--- config.mk ---
export PLATFORM = asap7
export DESIGN_NAME = uart_msg_tx
export DESIGN_NICKNAME = d
export VERILOG_FILES = /design/src/rtl/uart_msg_tx.sv
export SDC_FILE = /design/constraint.sdc
export NUM_CORES = 1
export LEC_CHECK = 0
export ABC_AREA = 1
export BUFFER_PORTS_ARGS = -buffer_cell BUFx4_ASAP7_75t_R
export CAP_MARGIN = 5
export CORE_ASPECT_RATIO = 0.6
export CORE_UTILIZATION = 50
export CORNER = BC
export CTS_CLUSTER_SIZE = 16
export DETAILED_ROUTE_END_ITERATION = 10
export GPL_ROUTABILITY_DRIVEN = 0
export PLACE_DENSITY = 0.73
export SETUP_SLACK_MARGIN = 15.0
export SYNTH_ARGS = -nofsm -noshare
export SYNTH_HDL_FRONTEND = slang
export SYNTH_SLANG_ARGS = --single-unit
--- constraint.sdc ---
# times in ps, capacitances in fF
create_clock -name clk -period 301 [get_ports clk]
set_clock_uncertainty 20 [all_clocks]
set_input_delay 0 -clock clk [delete_from_list [all_inputs] [get_ports clk]]
set_output_delay 0 -clock clk [all_outputs]
set_load 1 [all_outputs]
--- src/rtl/uart_msg_tx.sv ---
// uart_msg_tx: sends a latched packed message as back-to-back async serial frames
//   clk, reset      : single clock, synchronous active-high reset
//   start           : send request, honoured only when idle
//   msg, msg_len    : packed message (top slice first) and character count
//   txd_pin         : serial line, idles high
//   busy, done      : in-progress flag and one-cycle completion pulse
//   led             : [0] busy, [1] sticky done, [2] per-character toggle, [3] sticky NUL stop
module uart_msg_tx #(
    parameter int CLKS_PER_BIT = 868,
    parameter int MSG_BYTES    = 16,
    parameter int DATA_BITS    = 8,
    parameter int STOP_BITS    = 1,
    parameter int PARITY_EN    = 0,
    parameter int PARITY_ODD   = 0,
    parameter int NUL_STOP     = 0
) (
    input  logic                                 clk,
    input  logic                                 reset,
    input  logic                                 start,
    input  logic [MSG_BYTES*DATA_BITS-1:0]       msg,
    input  logic [$clog2(MSG_BYTES+1)-1:0]       msg_len,
    output logic                                 txd_pin,
    output logic                                 busy,
    output logic                                 done,
    output logic [3:0]                           led
);
    localparam int LW = $clog2(MSG_BYTES + 1);
    localparam int CW = $clog2(CLKS_PER_BIT);
    localparam int MW = MSG_BYTES * DATA_BITS;
    localparam logic [LW-1:0] MAX_LEN = LW'(MSG_BYTES);

    typedef enum logic [2:0] {IDLE, LOAD, START, DATA, PARITY, STOP, NEXT, FINISH} state_t;

    state_t               state, state_next;
    logic [MW-1:0]        msg_q;
    logic [LW-1:0]        len_q, idx;
    logic [DATA_BITS-1:0] shreg;
    logic [CW-1:0]        clk_cnt;
    logic [2:0]           bit_cnt;
    logic                 par, tick, nul, last, abort;

    // msg_q is shifted left as characters are consumed, so its top slice is always the next character
    assign tick  = clk_cnt == CW'(CLKS_PER_BIT - 1);
    assign nul   = NUL_STOP != 0 && msg_q[MW-1 -: DATA_BITS] == '0;
    assign last  = state == LOAD ? len_q == '0 : LW'(idx + 1'b1) == len_q;
    assign abort = (state == LOAD || state == NEXT) && !last && nul;

    // NEXT occupies the final cycle of the last stop bit, keeping frames back-to-back
    always_comb begin
        state_next = state;
        case (state)
            IDLE:       state_next = start ? LOAD : IDLE;
            LOAD, NEXT: state_next = last || nul ? FINISH : START;
            START:      state_next = tick ? DATA : START;
            DATA:       state_next = tick && bit_cnt == 3'(DATA_BITS - 1) ? (PARITY_EN != 0 ? PARITY : STOP) : DATA;
            PARITY:     state_next = tick ? STOP : PARITY;
            STOP:       state_next = clk_cnt == CW'(CLKS_PER_BIT - 2) && bit_cnt == 3'(STOP_BITS - 1) ? NEXT : STOP;
            default:    state_next = IDLE;
        endcase
    end

    // outputs are registered from the current state, so the line trails the FSM by one cycle
    always_ff @(posedge clk) begin
        if (reset) begin
            state   <= IDLE;
            msg_q   <= '0;
            len_q   <= '0;
            idx     <= '0;
            shreg   <= '0;
            clk_cnt <= '0;
            bit_cnt <= '0;
            par     <= 1'b0;
            txd_pin <= 1'b1;
            busy    <= 1'b0;
            done    <= 1'b0;
            led     <= '0;
        end else begin
            state   <= state_next;
            clk_cnt <= tick || !(state inside {START, DATA, PARITY, STOP}) ? '0 : clk_cnt + 1'b1;
            bit_cnt <= state_next != state ? '0 : bit_cnt + 3'(tick);
            if (state == IDLE && start) begin
                msg_q  <= msg;
                len_q  <= msg_len > MAX_LEN ? MAX_LEN : msg_len;
                led[1] <= 1'b0;
                led[3] <= 1'b0;
            end
            if (state == LOAD || state == NEXT) begin
                msg_q <= msg_q << DATA_BITS;
                shreg <= msg_q[MW-1 -: DATA_BITS];
                par   <= PARITY_ODD != 0;
                idx   <= state == LOAD ? '0 : idx + 1'b1;
            end
            if (state == DATA && tick) begin
                shreg <= shreg >> 1;
                par   <= par ^ shreg[0];
            end
            if (state == NEXT)
                led[2] <= ~led[2];
            if (abort)
                led[3] <= 1'b1;
            if (state == FINISH)
                led[1] <= 1'b1;
            txd_pin <= state == START ? 1'b0 : state == DATA ? shreg[0] : state == PARITY ? par : 1'b1;
            busy    <= !(state inside {IDLE, FINISH});
            led[0]  <= !(state inside {IDLE, FINISH});
            done    <= state == FINISH;
        end
    end
endmodule

# Word-level counts from Yosys, hierarchy flattened
# Cells that the tools add are included.
# word_totals
ff_bits	168
inputBits	136
output_inout_bits	7
word_cells	75
# classes
n_addsub	3
order_cmp	1
n_eq_ne	12
n_mux	21
bitwise_logic	2
n_reduce_logical	21
# ops
cell	n
128-bit two-way mux	2
10-bit == test (second input constant)	2
3-bit one-hot mux with 6 select lines	1
3-bit == test (second input constant)	5
7-bit two-way mux	2
1-bit two-way mux	11
10-bit by 1-bit adder with 10-bit output (second input constant)	1
5-bit two-way mux	2
2-bit OR reduction	5
2-bit nonzero test	4
3-bit by 2-bit == test with 1-bit output (second input constant)	2
3-bit logical NOT	2
3-bit two-way mux	2
5-bit by 1-bit adder with 5-bit output (second input constant)	1
5-bit == test	1
5-bit > comparator (second input constant)	1
5-bit logical NOT	1
1-bit logical AND	4
4-bit nonzero test	1
3-bit by 1-bit adder with 3-bit output	1
3-bit by 1-bit == test with 1-bit output (second input constant)	1
3-bit != test	1
1-bit logical NOT	2
1-bit logical OR	2
3 further kinds	3

# Depth between registers and ports, before layout
# Gate-level depths: netlist (run 1).
# depth
word_depth	7
ltp_mapped	12
ltp_nobuf	11

# Worst setup path before layout (run 1)
# Ideal clock, no wire load.
# synth_timing
kind	flip-flop to flip-flop
startpoint	register clk_cnt[5]
endpoint	register par
setup_time_ps	11.1
t_arrival_ps	195.9
required_time_ps	269.9
slack_ps	73.9
path_stages_with_launch	9
path_buffers	0
period_less_slack_ps	227.1
cell_sequence	DFFHQNx1 NOR2x1 AND2x2 NAND3x1 NOR2x1 INVx1 NOR2x1 OAI21x1 AOI21x1
# synth_between
elab_chain_len	3
word_cells_on_any_way	4
cone_classes	eq/ne (1); mux (1); reduce/logical (2)
# synth_lines
item	line_no	source
start: declaration	38	logic [CW-1:0] clk_cnt;
start signal: assignment	79	clk_cnt <= tick || !(state inside {START, DATA, PARITY, STOP}) ? '0 : clk_cnt + 1'b1;
10-bit == test (*)	43	assign tick = clk_cnt == CW'(CLKS_PER_BIT - 1);
1-bit logical AND (*)	93	if (state == DATA && tick) begin
1-bit two-way mux / 2-bit nonzero test (equally long branches)	--	
end signal: assignment	95	par <= par ^ shreg[0];
end: declaration	40	logic par, tick, nul, last, abort;
# Mark *: on every way between the ends. The rest lies on a longest branch, timed or not.
# A chain may end at the register's enable or synchronous reset.

# Worst setup path in the final report (run 1)
# layout_timing
startpoint	register state[0]
endpoint	register msg_q[116]
# layout_between
elab_chain_len	3
word_cells_on_any_way	7
cone_classes	eq/ne (2); mux (1); reduce/logical (4)
# layout_lines
item	line_no	source
start: declaration	34	state_t state, state_next;
start signal: assignment	78	state <= state_next;
3-bit by 1-bit == test with 1-bit output, or another cell as far along	87	if (state == LOAD || state == NEXT) begin
1-bit logical OR / 1-bit logical AND (equally long branches)	87, 81	
128-bit two-way mux / 2-bit nonzero test (equally long branches)	--	
end signal: assignment	82	msg_q <= msg;
end signal: assignment	88	msg_q <= msg_q << DATA_BITS;
end: declaration	35	logic [MW-1:0] msg_q;
# Several ways; a longest one is shown, not always the timed one.

==> flow_summary.yaml, run 1 <==
outcome:
  status: "complete, but fails checks"
  violations: "hold timing, setup timing"
placed_design:
  post-place-ws_ps: 22.8
  place_hpwl_mm: 1.62
  place.port_buffers: 141
  post_dp_cell_area_um2: 130
drt:
  drt_wl_total_mm: 3.15
  wl_m2_mm: 1.14
  via_count: 11325
  wl_per_cell_um: 1.89
  drc: 0
  drtIter0Drc: 354
  vias_per_cell: 6.77
  route.m3.wl_mm: 1.53
  m4_length_um: 394
  drtAntennaViolNets: 0
  drt_pass1_iterations: 4
global_route:
  grt_pass1_wl_mm: 4.26
  grt_pass1_vias: 8987
  grt_max_degree: 122
  grt_overflow: 0
  track_usage: 0.106
hold_path:
  hp-class: "in -> reg"
synthesis:
  yosys.area_share.simple: 0.175
  ys_ff_latch: 168
  synth_top_area_frac: 0.412
  yosysSeqAreaShare: 0.412
  synth_area_leaders: "DFFHQNx1 41%, AO32x1 12%, AO21x1 9.6%"
  synthXorXnorAreaFrac: 0.00675
  async_flop_share: 0
  yosys_warnings: 1
  yosysTopAreaCell: "DFFHQNx1"
  yosys_most_used_dff: "DFFHQNx1"
  yosysUniqueCellTypes: 31
  synth_comb_area_leader: "compound AO/OA/AOI/OAI gates"
  synthAdderAreaFrac: 0
  avgSynthCellArea_um2: 0.123
  synth_fp_nets: 1100
  synthCells: 964
  synth_compound_area_frac: 0.280
  syn-cell-area_um2: 119
sta:
  fin_crit_ps: 325
  hold_ws_ps: -34.3
  slew_headroom: 0.235
  hold_violations: 14
  fin_crit_sh: 1.08
  finalSetupViolCount: 49
  drv_slew: 0
  worst_slack_ps: -23.7
  tightest_slew_ps: 245
  timing.fmax_mhz: 3080
worst_setup_path:
  crit_path_start: "state[0]"
  cp-start-kind: "flop"
  endpoint: "msg_q[116]"
  cp_max_fo: 121
  r2r_cells: 8
  path_class: "reg -> reg"
  r2r_start: "state[0]"
  reg2reg_to: "msg_q[116]"
  cp.required_ps: 340
  cp.arrival_ps: 363
  r2r_setup_slack_ps: -24
  endpoint_kind: "flop"
final_layout:
  drive_above_1_share: 0.559
  n_antenna_cell: 0
  final_cell_mix: "516 x BUFx2, 168 x INVx1, 165 x DFFHQNx1"
  syn_to_final_growth_pct: 46.1
  design_area_um2: 174
  nets: 1711
  final_common_cell: "BUFx2"
clock_network:
  cts_buffers: 17
  clock_path_buffers: 2
  clock_latency_ps: 64
  ctsRootBufferMaster: "BUFx4"
  path_clk_slew_ps: 13
  clock-sinks: 168
  cts_max_level: 4
  cts_tree: "done"
floorplan:
  die_width_um: 21.9
  initial_core_util: 0.515
  dieHeight_um: 13.9
  die_area_um2: 305
  core_region_area_um2: 231
  rows: 43
  io_pins: 143
pwr:
  ir_drop_mv: 8.17
  power_density_nw_per_um2: 15400
  leakage_uw: 0.110
run:
  cap_viol_max_count: 0
-- report_power, final --
part	total (uW)	internal, uW	switching (uW)	leakage (uW)
combinational	841	489	352	0.0771
sequential	987	960	27.2	0.0275
clock	849	524	326	0.00548
total	2680	1970	705	0.110
-- state kept, by name, summed over array words and instances, names as in the netlist --
name     count
txd_pin      1
bit_cnt      3
par          1
led          2
len_q        5
msg_q      128
idx          5
clk_cnt     10
busy         1
done         1
shreg        8
state        3
-- kinds of logic after synthesis --
kind of cell	count (synthesis)
flip-flops	168
other	1
AND/OR/NAND/NOR	222
buffers and inverters	251
XOR/XNOR	5
AO/OA/AOI/OAI	317
-- metal layers --
layer	vias up	part of all wire	global-route usage
M1	4487	-	-
M7	-	0	0
M5	0	0.030	0.0225
M4	104	0.12	0.0418
M2	5876	0.36	0.269
M6	0	0	0
M3	858	0.48	0.188
-- cell usage after synthesis, types with 2 or more instances --
master	instances
BUFx3	4
INVx1	169
BUFx2	53
BUFx12f	2
OA211x2	12
AOI21x1	9
DFFHQNx1	168
NAND2x2	3
AOI211x1	8
OR3x1	3
AND2x2	127
OA21x2	23
AO21x1	130
BUFx6f	8
NOR3x1	5
INVx2	2
AO32x1	124
NAND2x1	33
AND3x1	14
NAND3x1	5
BUFx4f	13
XOR2x2	2
NOR2x2	7
NOR2x1	23
OAI21x1	9
XNOR2x2	3
-- cell type report --
cell class,count,area (um^2)
timing repair buffer,672,53.8
sequential,168,49.0
tap,86,2.51
multi-input combinational,544,54.9
fill,955,57.1
clock inverter,3,0.219
tie,1,0.0437
inverter,171,7.52
clock buffer,27,5.60
-- worst max-delay path: stages (launching register included) --
cell and delay, ps:
DFFHQNx2 51, INVx2 19, NOR2x2 15, BUFx6f 25, AO32x1 55, BUFx2 15
AO21x1 15, BUFx2 14, AND2x2 14
-- through the flow --
stage	total power [uW]	util	setup TNS, ps	hold WS (ps)	cells
global placement	1560	0.562	0	5.82	1122
finish	2680	0.753	-641	-34.3	1672
global route	2730	0.753	-4.15	-35.8	1672
detailed placement	1560	0.562	0	6.31	1122
floorplan	1500	-	0	-4.46	964
CTS	2500	0.661	0	-37.7	1385
-- timing repair --
| item | CTS | global route |
|---|---|---|
| resized for setup | 0 | 4 |
| endpoints found under the setup margin | 0 | 48 |
| hold endpoints to repair | 165 | 93 |
| hold buffers | 233 | 280 |
| setup buffers | 0 | 7 |
-- worst min-delay path by stage --
stage          depth (start not counted)  slack, ps         to        from
2_1_floorplan                          2         -4   len_q[4]  msg_len[4]
3_3_place_gp                           2          6   state[2]       reset
3_5_place_dp                           2          6   state[2]       reset
4_1_cts                                4        -38  msg_q[47]     msg[47]
5_1_grt                                4        -36  msg_q[66]     msg[66]
6_report                               4        -34  msg_q[38]     msg[38]
Power figures use the tool's default switching activity.
==> run 2, diff against run 1 <==
CORE_UTILIZATION = 58   (was 50)
PLACE_DENSITY = 0.84   (was 0.73)
==> run 2 against run 1 <==
  * The flow still finishes with violations (hold timing, setup timing)
  * Routed wire length rose by 19%
  * Worst setup slack improved by 23 ps
  * Total power decreased by 1.9%
==> flow_summary.yaml, run 2 (same netlist as run 1, synthesis figures left out) <==
outcome:
  status: "complete, but fails checks"
  violations: "hold timing, setup timing"
drt:
  drc: 0
  drt_pass1_iterations: 4
  route.m3.wl_mm: 1.94
  drtIter0Drc: 469
  vias_per_cell: 7.24
  wl_m2_mm: 1.13
  m4_length_um: 496
  wl_per_cell_um: 2.24
  via_count: 12070
  drtAntennaViolNets: 0
  drt_wl_total_mm: 3.74
floorplan:
  die_area_um2: 268
  dieHeight_um: 13.1
  core_region_area_um2: 199
  rows: 40
  die_width_um: 20.5
  initial_core_util: 0.598
  io_pins: 143
clock_network:
  cts_max_level: 4
  ctsRootBufferMaster: "BUFx4"
  path_clk_slew_ps: 14
  clock_path_buffers: 2
  cts_buffers: 17
  clock-sinks: 168
  cts_tree: "done"
  clock_latency_ps: 63
pwr:
  power.total_uw: 2630
  leakage_uw: 0.110
  ir_drop_mv: 6.49
  power_density_nw_per_um2: 15100
final_layout:
  nets: 1713
  n_fill_cell: 640
  final_cell_mix: "509 x BUFx2, 168 x INVx1, 166 x DFFHQNx1"
  top_register: "msg_q"
  final_common_cell: "BUFx2"
  syn_to_final_growth_pct: 45.8
  largest_register_ffs: 128
  n_antenna_cell: 0
  final_cells: 1666
  drive_above_1_share: 0.558
  final_util: 0.872
  top_regs: "msg_q: 128 flops, clk_cnt: 10 flops, shreg: 8 flops"
hold_path:
  hold_path_end: "msg_q[85]"
  min-delay-start: "msg[85]"
  hp-class: "in -> reg"
  whs_path_depth: 7
placed_design:
  placedCellCount: 1118
  place_hpwl_mm: 1.61
  post-place-ws_ps: 30.0
  place.port_buffers: 141
global_route:
  grt_pass1_vias: 9194
  grt_overflow: 0
  grt_pass1_wl_mm: 4.36
  track_usage: 0.126
  grt_max_degree: 122
sta:
  hold_violations: 1
  timing.fmax_mhz: 3310
  hold_ws_ps: -1.31
  slew_headroom: 0.372
  fin_crit_sh: 1.00
  fin_crit_ps: 302
  setup_tns_ps: -0.769
  tightest_slew_ps: 201
  drv_slew: 0
  worst_slack_ps: -0.769
  finalSetupViolCount: 1
  grt_setup_unrepaired: "false"
worst_setup_path:
  r2r_setup_slack_ps: -0.8
  cp.required_ps: 340
  r2r_start: "state[1]"
  reg2reg_to: "msg_q[76]"
  endpoint_kind: "flop"
  cp-start-kind: "flop"
  cp_max_fo: 121
  r2r_cells: 8
  path_class: "reg -> reg"
  cp.arrival_ps: 341
run:
  cap_viol_max_count: 0
run 2: timing repair:
action,4_1_cts,5_1_grt
gates resized for setup,0,5
setup buffers,0,11
hold buffers,230,278
hold endpoints to repair,166,112
setup endpoints to repair,0,66
run 2: how the worst max path moves through the flow:
stage,end,from,depth (start not counted),slack [ps]
2_1_floorplan,par,clk_cnt[5],8,74
3_3_place_gp,msg_q[90],state[0],8,32
3_5_place_dp,msg_q[98],state[0],8,30
4_1_cts,msg_q[72],state[1],9,18
5_1_grt,msg_q[72],state[1],8,17
6_report,msg_q[76],state[1],8,-0.8
run 2: per-stage QoR:
stage	cell area, um^2	hold slack, ps
2_1_floorplan	119	-4.46
3_3_place_gp	130	5.60
3_5_place_dp	130	5.48
4_1_cts	152	-37.2
5_1_grt	173	-1.76
6_report	173	-1.31
run 2: layout make-up:
class | instances | area, um^2 | share of cell area
clock inverter | 5 | 0.365 | 0.00210
timing repair buffer | 673 | 54.0 | 0.312
inverter | 171 | 7.52 | 0.0434
tie | 1 | 0.0437 | 0.000252
tap | 80 | 2.33 | 0.0135
clock buffer | 23 | 5.02 | 0.0289
sequential | 168 | 49.0 | 0.283
multi-input combinational | 545 | 55.0 | 0.317
run 2: report_power, final:
group	internal (uW)	total, uW	switching [uW]
combinational	459	822	363
sequential	959	989	29.9
clock	481	814	333
run 2: routing by layer:
metal	track usage	up-vias	part of all wire
M7	0	-	0.00053
M3	0.244	1247	0.52
M6	0	2	0
M5	0.0328	6	0.044
M1	-	4491	-
M4	0.0395	205	0.13
M2	0.300	6119	0.30
run 2: critical path: stages (launching register included):
cell and delay, ps:
DFFHQNx2 51, NAND2x2 23, NOR2x2 14, BUFx10 28, AO32x1 48, BUFx2 14
AO21x1 16, BUFx2 14, AND2x2 14
